`config.mk`:
```
export PLATFORM = ihp-sg13g2
export DESIGN_NAME = f3m_digit_mult_flat
export DESIGN_NICKNAME = d
export VERILOG_FILES = /design/src/rtl/f3m_digit_mult_if.sv /design/src/rtl/f3m_digit_mult.sv /design/src/flat_wrapper.sv
export SDC_FILE = /design/constraint.sdc
export NUM_CORES = 1
export LEC_CHECK = 0
export ABC_AREA = 1
export BUFFER_PORTS_ARGS = -buffer_cell sg13g2_buf_2
export CAP_MARGIN = 10
export CORE_MARGIN = 35
export CORE_UTILIZATION = 30
export DETAILED_ROUTE_END_ITERATION = 10
export GPL_TIMING_DRIVEN = 1
export RECOVER_POWER = 25
export SYNTH_ARGS = -nofsm -noshare
export SYNTH_HDL_FRONTEND = slang
export SYNTH_SLANG_ARGS = --single-unit
```
`constraint.sdc`:
```
create_clock -name clk -period 1.2 [get_ports clk]
set_clock_uncertainty 0.15 [all_clocks]
set_input_delay 0.18 -clock clk [delete_from_list [all_inputs] [get_ports clk]]
set_output_delay 0.18 -clock clk [all_outputs]
set_load 0.02 [all_outputs]
```
`src/rtl/f3m_digit_mult_if.sv`:
```
// Operand/result bundle for the GF(3^97) digit-serial multiplier.
// Trit i of each element lives in bits [2i+1:2i]; 2'b11 never appears on a legal value.
interface f3m_digit_mult_if;
    logic [193:0] a;
    logic [193:0] b;
    logic [193:0] c;
    logic         done;

    modport master (output a, output b, input  c, input  done);
    modport slave  (input  a, input  b, output c, output done);
endinterface

```
`src/rtl/f3m_digit_mult.sv`:
```
// GF(3^97) multiplier, f(x) = x^97 + x^12 + 2: one trit of b per clock, MSB first (Horner),
// reducing on the fly. A reset edge loads operands and restarts; done rises after 97 steps.
module f3m_digit_mult (
    input  logic               clk,
    input  logic               reset,
    f3m_digit_mult_if.slave    bus
);
    localparam int unsigned M   = 97;
    localparam int unsigned W   = 2 * M;
    localparam int unsigned CW  = 7;
    localparam int unsigned RED = 12;

    logic [W-1:0]  ra_q, rb_q, rb_d, acc_q, acc_d;
    logic [W-1:0]  shifted, addend;
    logic [CW-1:0] cnt_q, cnt_d;
    logic          done_q, done_d;
    logic [1:0]    t, d;

    // Carry-free mod-3 add of two encoded trits
    function automatic logic [1:0] tadd(input logic [1:0] x, input logic [1:0] y);
        logic [2:0] s;
        s = 3'(x) + 3'(y);
        case (s)
            3'd1, 3'd4: tadd = 2'b01;
            3'd2:       tadd = 2'b10;
            default:    tadd = 2'b00;
        endcase
    endfunction

    // Negation swaps the 1 and 2 encodings; 0 stays 0
    function automatic logic [1:0] tneg(input logic [1:0] x);
        tneg = {x[0], x[1]};
    endfunction

    always_comb begin
        rb_d    = rb_q;
        acc_d   = acc_q;
        cnt_d   = cnt_q;
        done_d  = done_q;
        addend  = '0;
        t       = acc_q[W-1 -: 2];
        d       = rb_q[W-1 -: 2];

        // acc * x, folding the outgoing trit back in via x^97 = 2x^12 + 1
        shifted              = {acc_q[W-3:0], 2'b00};
        shifted[1:0]         = t;
        shifted[2*RED +: 2]  = tadd(shifted[2*RED +: 2], tneg(t));

        for (int unsigned i = 0; i < M; i++) begin
            case (d)
                2'b01:   addend[2*i +: 2] = ra_q[2*i +: 2];
                2'b10:   addend[2*i +: 2] = tneg(ra_q[2*i +: 2]);
                default: addend[2*i +: 2] = 2'b00;
            endcase
        end

        if (cnt_q < CW'(M)) begin
            for (int unsigned i = 0; i < M; i++) begin
                acc_d[2*i +: 2] = tadd(shifted[2*i +: 2], addend[2*i +: 2]);
            end
            rb_d   = {rb_q[W-3:0], 2'b00};
            cnt_d  = cnt_q + CW'(1);
            done_d = (cnt_q == CW'(M - 1));
        end
    end

    always_ff @(posedge clk) begin
        if (reset) begin
            ra_q   <= bus.a;
            rb_q   <= bus.b;
            acc_q  <= '0;
            cnt_q  <= '0;
            done_q <= 1'b0;
        end else begin
            rb_q   <= rb_d;
            acc_q  <= acc_d;
            cnt_q  <= cnt_d;
            done_q <= done_d;
        end
    end

    assign bus.c    = acc_q;
    assign bus.done = done_q;
endmodule
```
`src/flat_wrapper.sv`:
```
// flat-port wrapper written by rule: the top's interface ports become plain ports
module f3m_digit_mult_flat 
  (clk, reset, bus_a, bus_b, bus_c, bus_done);
  f3m_digit_mult_if bus_i ();
  input  logic clk;
  input  logic reset;
  input wire logic [$bits(bus_i.a)-1:0] bus_a;
  input wire logic [$bits(bus_i.b)-1:0] bus_b;
  output wire logic [$bits(bus_i.c)-1:0] bus_c;
  output wire logic [$bits(bus_i.done)-1:0] bus_done;
  assign bus_i.a = bus_a;
  assign bus_i.b = bus_b;
  assign bus_c = bus_i.c;
  assign bus_done = bus_i.done;
  f3m_digit_mult u_core (.clk(clk), .reset(reset), .bus(bus_i));
endmodule
```
# Yosys cells after proc, flatten, opt, wreduce, memory -nomap -nowiden
# Cells that the tools add are included.
[totals]
register_bits = 590
inputBits = 390
out_inout_bits = 195
wordCells = 698
[op_classes]
n_addsub = 99
n_lt_le_gt_ge = 1
n_eq_ne = 297
muxes = 197
n_reduce_logical = 99
[ops]
columns = ["op", "count"]
rows = [
  ["one-hot mux 2 bit (2 select lines)", 195],
  ["two-way mux 194 bit", 2],
  ["adder 2 x 2 -> 3 bit", 98],
  ["equality test 3 x 1 -> 1 bit, second input constant", 98],
  ["equality test 3 x 2 -> 1 bit, second input constant", 98],
  ["equality test 3 bit, second input constant", 98],
  ["OR reduction 2 bit", 98],
  ["adder 7 x 1 -> 7 bit, second input constant", 1],
  ["equality test 7 bit, second input constant", 1],
  ["less-than comparator 7 bit, second input constant", 1],
  ["equality test 2 x 1 -> 1 bit, second input constant", 1],
  ["equality test 2 bit, second input constant", 1],
  ["nonzero test 2 bit", 1],
]

# Depth between registers and ports, before layout
[depth]
word_depth = 8
mapped_depth = 13
ltp_nobuf = 12

# Worst setup path after synthesis
# Ideal clock, no wire load.
[synth_timing]
path_kind = "register to register"
startpoint = "reg u_core.rb_q[193]"
endpoint = "reg u_core.acc_q[186], in the netlist u_core.bus.c[186]"
arrival_time_ns = 1.029
required_time_ns = 0.933
slack_ns = -0.096
path_stages_with_launch = 12
n_path_buf = 3
synth_period_minus_slack_ns = 1.296
cell_sequence = "dfrbpq_1 inv_4 nor2_2 buf_8 buf_16 buf_8 nand2_1 o21ai_1 xor2_1 xnor2_1 nand3_1 nand2_1"
[synth_via]
elab_chain_cells = 6
word_cells_on_any_way = 9
[synth_lines]
columns = ["item", "line_no", "text"]
rows = [
  ["start: declaration", "f3m_digit_mult.sv:13", "logic [W-1:0] ra_q, rb_q, rb_d, acc_q, acc_d;"],
  ["start signal: assignment", "f3m_digit_mult.sv:70", "rb_q <= bus.b;"],
  ["start signal: assignment", "f3m_digit_mult.sv:75", "rb_q <= rb_d;"],
  ["equality test 2 bit / equality test 2 x 1 -> 1 bit (equally long branches)", "f3m_digit_mult.sv:50", "case (d)"],
  ["one-hot mux 2 bit (2 select lines) (*)", "f3m_digit_mult.sv:50", ""],
  ["adder 2 x 2 -> 3 bit (*)", "f3m_digit_mult.sv:22", "s = 3'(x) + 3'(y);"],
  ["equality test 3 x 1 -> 1 bit / equality test 3 bit (equally long branches)", "f3m_digit_mult.sv:23", "case (s)"],
  ["OR reduction 2 bit", "f3m_digit_mult.sv:23", ""],
  ["one-hot mux 2 bit (2 select lines) (*)", "f3m_digit_mult.sv:23", ""],
  ["end signal: assignment", "f3m_digit_mult.sv:71", "acc_q <= '0;"],
  ["end signal: assignment", "f3m_digit_mult.sv:76", "acc_q <= acc_d;"],
  ["end: declaration", "f3m_digit_mult.sv:13", ""],
]
# Every way passes the cells marked *; elsewhere a longest branch is shown, timed or not.
# A chain may end at the register's enable or synchronous reset.

# Final worst setup path
[layout_timing]
startpoint = "reg u_core.rb_q[192]"
endpoint = "reg u_core.acc_q[18], in the netlist u_core.bus.c[18]"
# Same word-level chain as after synthesis.

==> flow_summary.json <==
{
  "slew_headroom": 0.856,
  "synth.distinct_cells": 32,
  "yosysTopAreaCell": "dfrbpq_1",
  "hold_class": "flop to flop",
  "crit_start": "u_core.rb_q[192]$_DFFE_PP_",
  "postRouteAntennaNets": 0,
  "rsz0062_at_grt": "yes",
  "firstDrtPassIters": 5,
  "synth_area_mm2": 0.0579,
  "fin_area_mm2": 0.0890,
  "critical_path_buf_inv_count": 5,
  "synth.top_cell.area_share": 0.499,
  "die_h_um": 510,
  "synth-simple-area-share": 0.199,
  "cts_root_buf": "buf_16",
  "hpwlAfterDp_um": 137000,
  "core-area_mm2": 0.191,
  "dpl_cell_area_mm2": 0.0719,
  "worstPathMaxFanout": 8,
  "synth_area_leaders": "dfrbpq_1 (50%), nand2_1 (11%), o21ai_1 (9.6%)",
  "port_buffers": 584,
  "timing.rr.end": "u_core.bus.c[18]$_SDFFE_PP0N_",
  "rows": 115,
  "cp.required_ns": 1.29,
  "synth_comb_area_leader": "simple AND/OR/NAND/NOR gates",
  "peakVddDrop_v": 0.0202,
  "criticalPathCategory": "flop to flop",
  "path_clk_slew_ns": 0.03,
  "syn_area_per_cell_um2": 14.9,
  "tightest_slew_ns": 0.360,
  "grtUsagemetal4": 0.00278,
  "worst-path-stages": 11,
  "r2r_start": "u_core.rb_q[192]$_DFFE_PP_",
  "worst_path_most_repeated_cell": "buf_8",
  "fmax_ghz": 0.660,
  "use_metal2": 0.204,
  "crit_chain": "buf_8 > nand2_2 > buf_4 > buf_16 > buf_8 > o21ai_1 > xor2_1 > buf_2 > a21oi_2 > nand3_1 > nand2_1",
  "crit_slowest_cell": "dfrbpq_2",
  "antenna_found_initial": 1,
  "viasPerCell": 5.41,
  "nWellTaps": 0,
  "synth-compound-area-share": 0.167,
  "violations": "max-fanout violations, negative setup slack",
  "grt_pass1_wl_um": 259000,
  "crit_end": "u_core.bus.c[18]$_SDFFE_PP0N_",
  "arrival_ns": 1.60,
  "vias": 32800,
  "dp_cells": 5446,
  "outcome": "finished, violations left",
  "layout_setup_ws_ns": -0.315,
  "ys_ff_latch": 590,
  "cts_buffers": 91,
  "cts_tree": "done",
  "dieArea_mm2": 0.260,
  "grt-ovfl-total": 0,
  "grt_pass1_vias": 32800,
  "cts_max_path_buffers": 3,
  "htree_levels": 4,
  "wl_per_cell_um": 30.4,
  "cp_slowest_stage_delay_ns": 0.21,
  "grt_max_degree": 17,
  "final_cells": 6055,
  "r2r_setup_slack_ns": -0.31,
  "setup_viol": 521,
  "clock_sinks": 590,
  "drv_fanout": 1,
  "clock_latency_ns": 0.35,
  "min_period_ns": 1.51,
  "drive_above_1_share": 0.248,
  "grtUsagemetal3": 0.148,
  "yosysMostFrequentCell": "nand2_1",
  "drt_iter0_drc": 1967,
  "io_pins": 585,
  "seq_area_frac_synth": 0.499,
  "synth_mux_area_frac": 0.0172,
  "cp_top_family": "buffers and inverters",
  "end_kind": "flop",
  "area_delta_synth_final_pct": 53.6,
  "ff2ff_path_depth": 11,
  "routed_wl_um": 184000,
  "grt_usage": 0.0877,
  "start_util": 0.304,
  "die_w_um": 510,
  "ys.flop_type": "dfrbpq_1",
  "nets": 6438,
  "synth_warnings": 1,
  "ys_top_cells_by_count": "nand2_1 (898), o21ai_1 (612), dfrbpq_1 (590), inv_1 (433), nor2_1 (234)",
  "drcViolationCount": 0,
  "p_leak_nw": 7180,
  "grt_busiest_layer": "Metal2",
  "syn_inst": 3888,
  "finalCritPeriodShare": 1.26,
  "p_per_area_mw_per_mm2": 683,
  "worst_setup_path_start_kind": "flop",
  "gp_congestion": 0.595,
  "drv_cap": 0,
  "pre_cts_slack_ns": -0.554,
  "synthXorXnorAreaFrac": 0.0286,
  "slew_viol_final": 0,
  "hold_viol": 0
}
## repair_timing
item	CTS	global route
pin swaps	157	198
hold buffers	388	0
hold endpoints to repair	388	0
gates resized for setup	361	347
setup buffers	83	64
endpoints found under the setup margin	412	452
## area by class of cell
| cell class | instances | area, µm² |
|---|---|---|
| fill | 10900 | 102000 |
| sequential | 590 | 28900 |
| multi-input combinational | 2643 | 25600 |
| timing repair buffer | 1696 | 23300 |
| clock buffer | 97 | 4400 |
| tie | 590 | 4280 |
| inverter | 436 | 2440 |
| clock inverter | 2 | 10.9 |
| antenna | 1 | 5.44 |
## state kept, by name, indices dropped and copies added (netlist names)
name,flops
u_core.bus.c,194
u_core.ra_q,194
u_core.rb_q,194
u_core.cnt_q,7
u_core.bus.done,1
## worst min-delay path by stage
stage                     depth (start not counted)                            to                    startpoint
after floorplan                                   2  u_core.rb_q[1]$_SDFFCE_PN0P_  u_core.rb_q[1]$_SDFFCE_PN0P_
after global placement                            2    u_core.rb_q[109]$_DFFE_PP_    u_core.rb_q[107]$_DFFE_PP_
after detailed placement                          2    u_core.rb_q[157]$_DFFE_PP_    u_core.rb_q[155]$_DFFE_PP_
after CTS                                         4    u_core.rb_q[179]$_DFFE_PP_                         reset
after global routing                              3    u_core.ra_q[156]$_DFFE_PP_                    bus_a[156]
final                                             2     u_core.rb_q[59]$_DFFE_PP_     u_core.rb_q[59]$_DFFE_PP_
## worst register-to-register path, delay by kind of cell, from the launching register on
kind | cells | stage delay (ns)
xor+xnor | 1 | 0.21
flops | 1 | 0.21
compound gates | 2 | 0.22
simple gates | 3 | 0.14
buf+inv | 5 | 0.48
## logic make-up after synthesis
family | count (synthesis)
other cells | 1
buf+inv | 654
compound gates | 1005
flops | 590
mux | 55
simple gates | 1469
xor+xnor | 114
## stage by stage
| stage | hold WS (ns) | power, mW | utilization | TNS [ns] |
|---|---|---|---|---|
| after floorplan | 0.118 | 36.3 | - | -17.61 |
| final | 0.145 | 60.8 | 0.466 | -88.65 |
| after detailed placement | 0.134 | 40.1 | 0.377 | -124.73 |
| after CTS | 0.0489 | 60.1 | 0.451 | -86.51 |
| after global placement | 0.131 | 39.9 | 0.377 | -113.82 |
| after global routing | 0.0974 | 63.0 | 0.466 | -143.60 |
## layout by cell type, fill, tap and decap left out, types with 34 or more instances in the layout
| cell | netlist | final |
|---|---|---|
| o21ai_1 | 612 | 612 |
| nand2b_1 | 65 | 38 |
| nand2_2 | 8 | 290 |
| dfrbpq_1 | 590 | 585 |
| a22oi_1 | 217 | 217 |
| nor2_2 | 6 | 99 |
| buf_1 | 92 | 381 |
| nor2_1 | 234 | 141 |
| nand3_1 | 100 | 100 |
| and2_1 | 47 | 46 |
| a21o_1 | 53 | 53 |
| buf_2 | 38 | 678 |
| nand3b_1 | 49 | 49 |
| buf_8 | 38 | 103 |
| a21oi_2 | 0 | 34 |
| buf_16 | 5 | 212 |
| dlygate4sd3_1 | 0 | 388 |
| mux2_1 | 55 | 55 |
| inv_1 | 433 | 431 |
| a21oi_1 | 122 | 88 |
| tiehi | 1 | 590 |
| nand2_1 | 898 | 616 |
| xnor2_1 | 83 | 83 |
## metal layers
| metal | wire length, µm | part of all wire |
|---|---|---|
| Metal2 | 92800 | 0.50 |
| Metal5 | 646 | 0.0035 |
| Metal3 | 83600 | 0.45 |
| Metal4 | 6810 | 0.037 |
## where the power goes
group	internal [mW]	total [mW]	switching, mW
Sequential	29.3	30.6	1.29
Clock	11.7	18.1	6.34
Combinational	5.73	12.1	6.38
No activity file was read; power rests on OpenSTA's default activity.
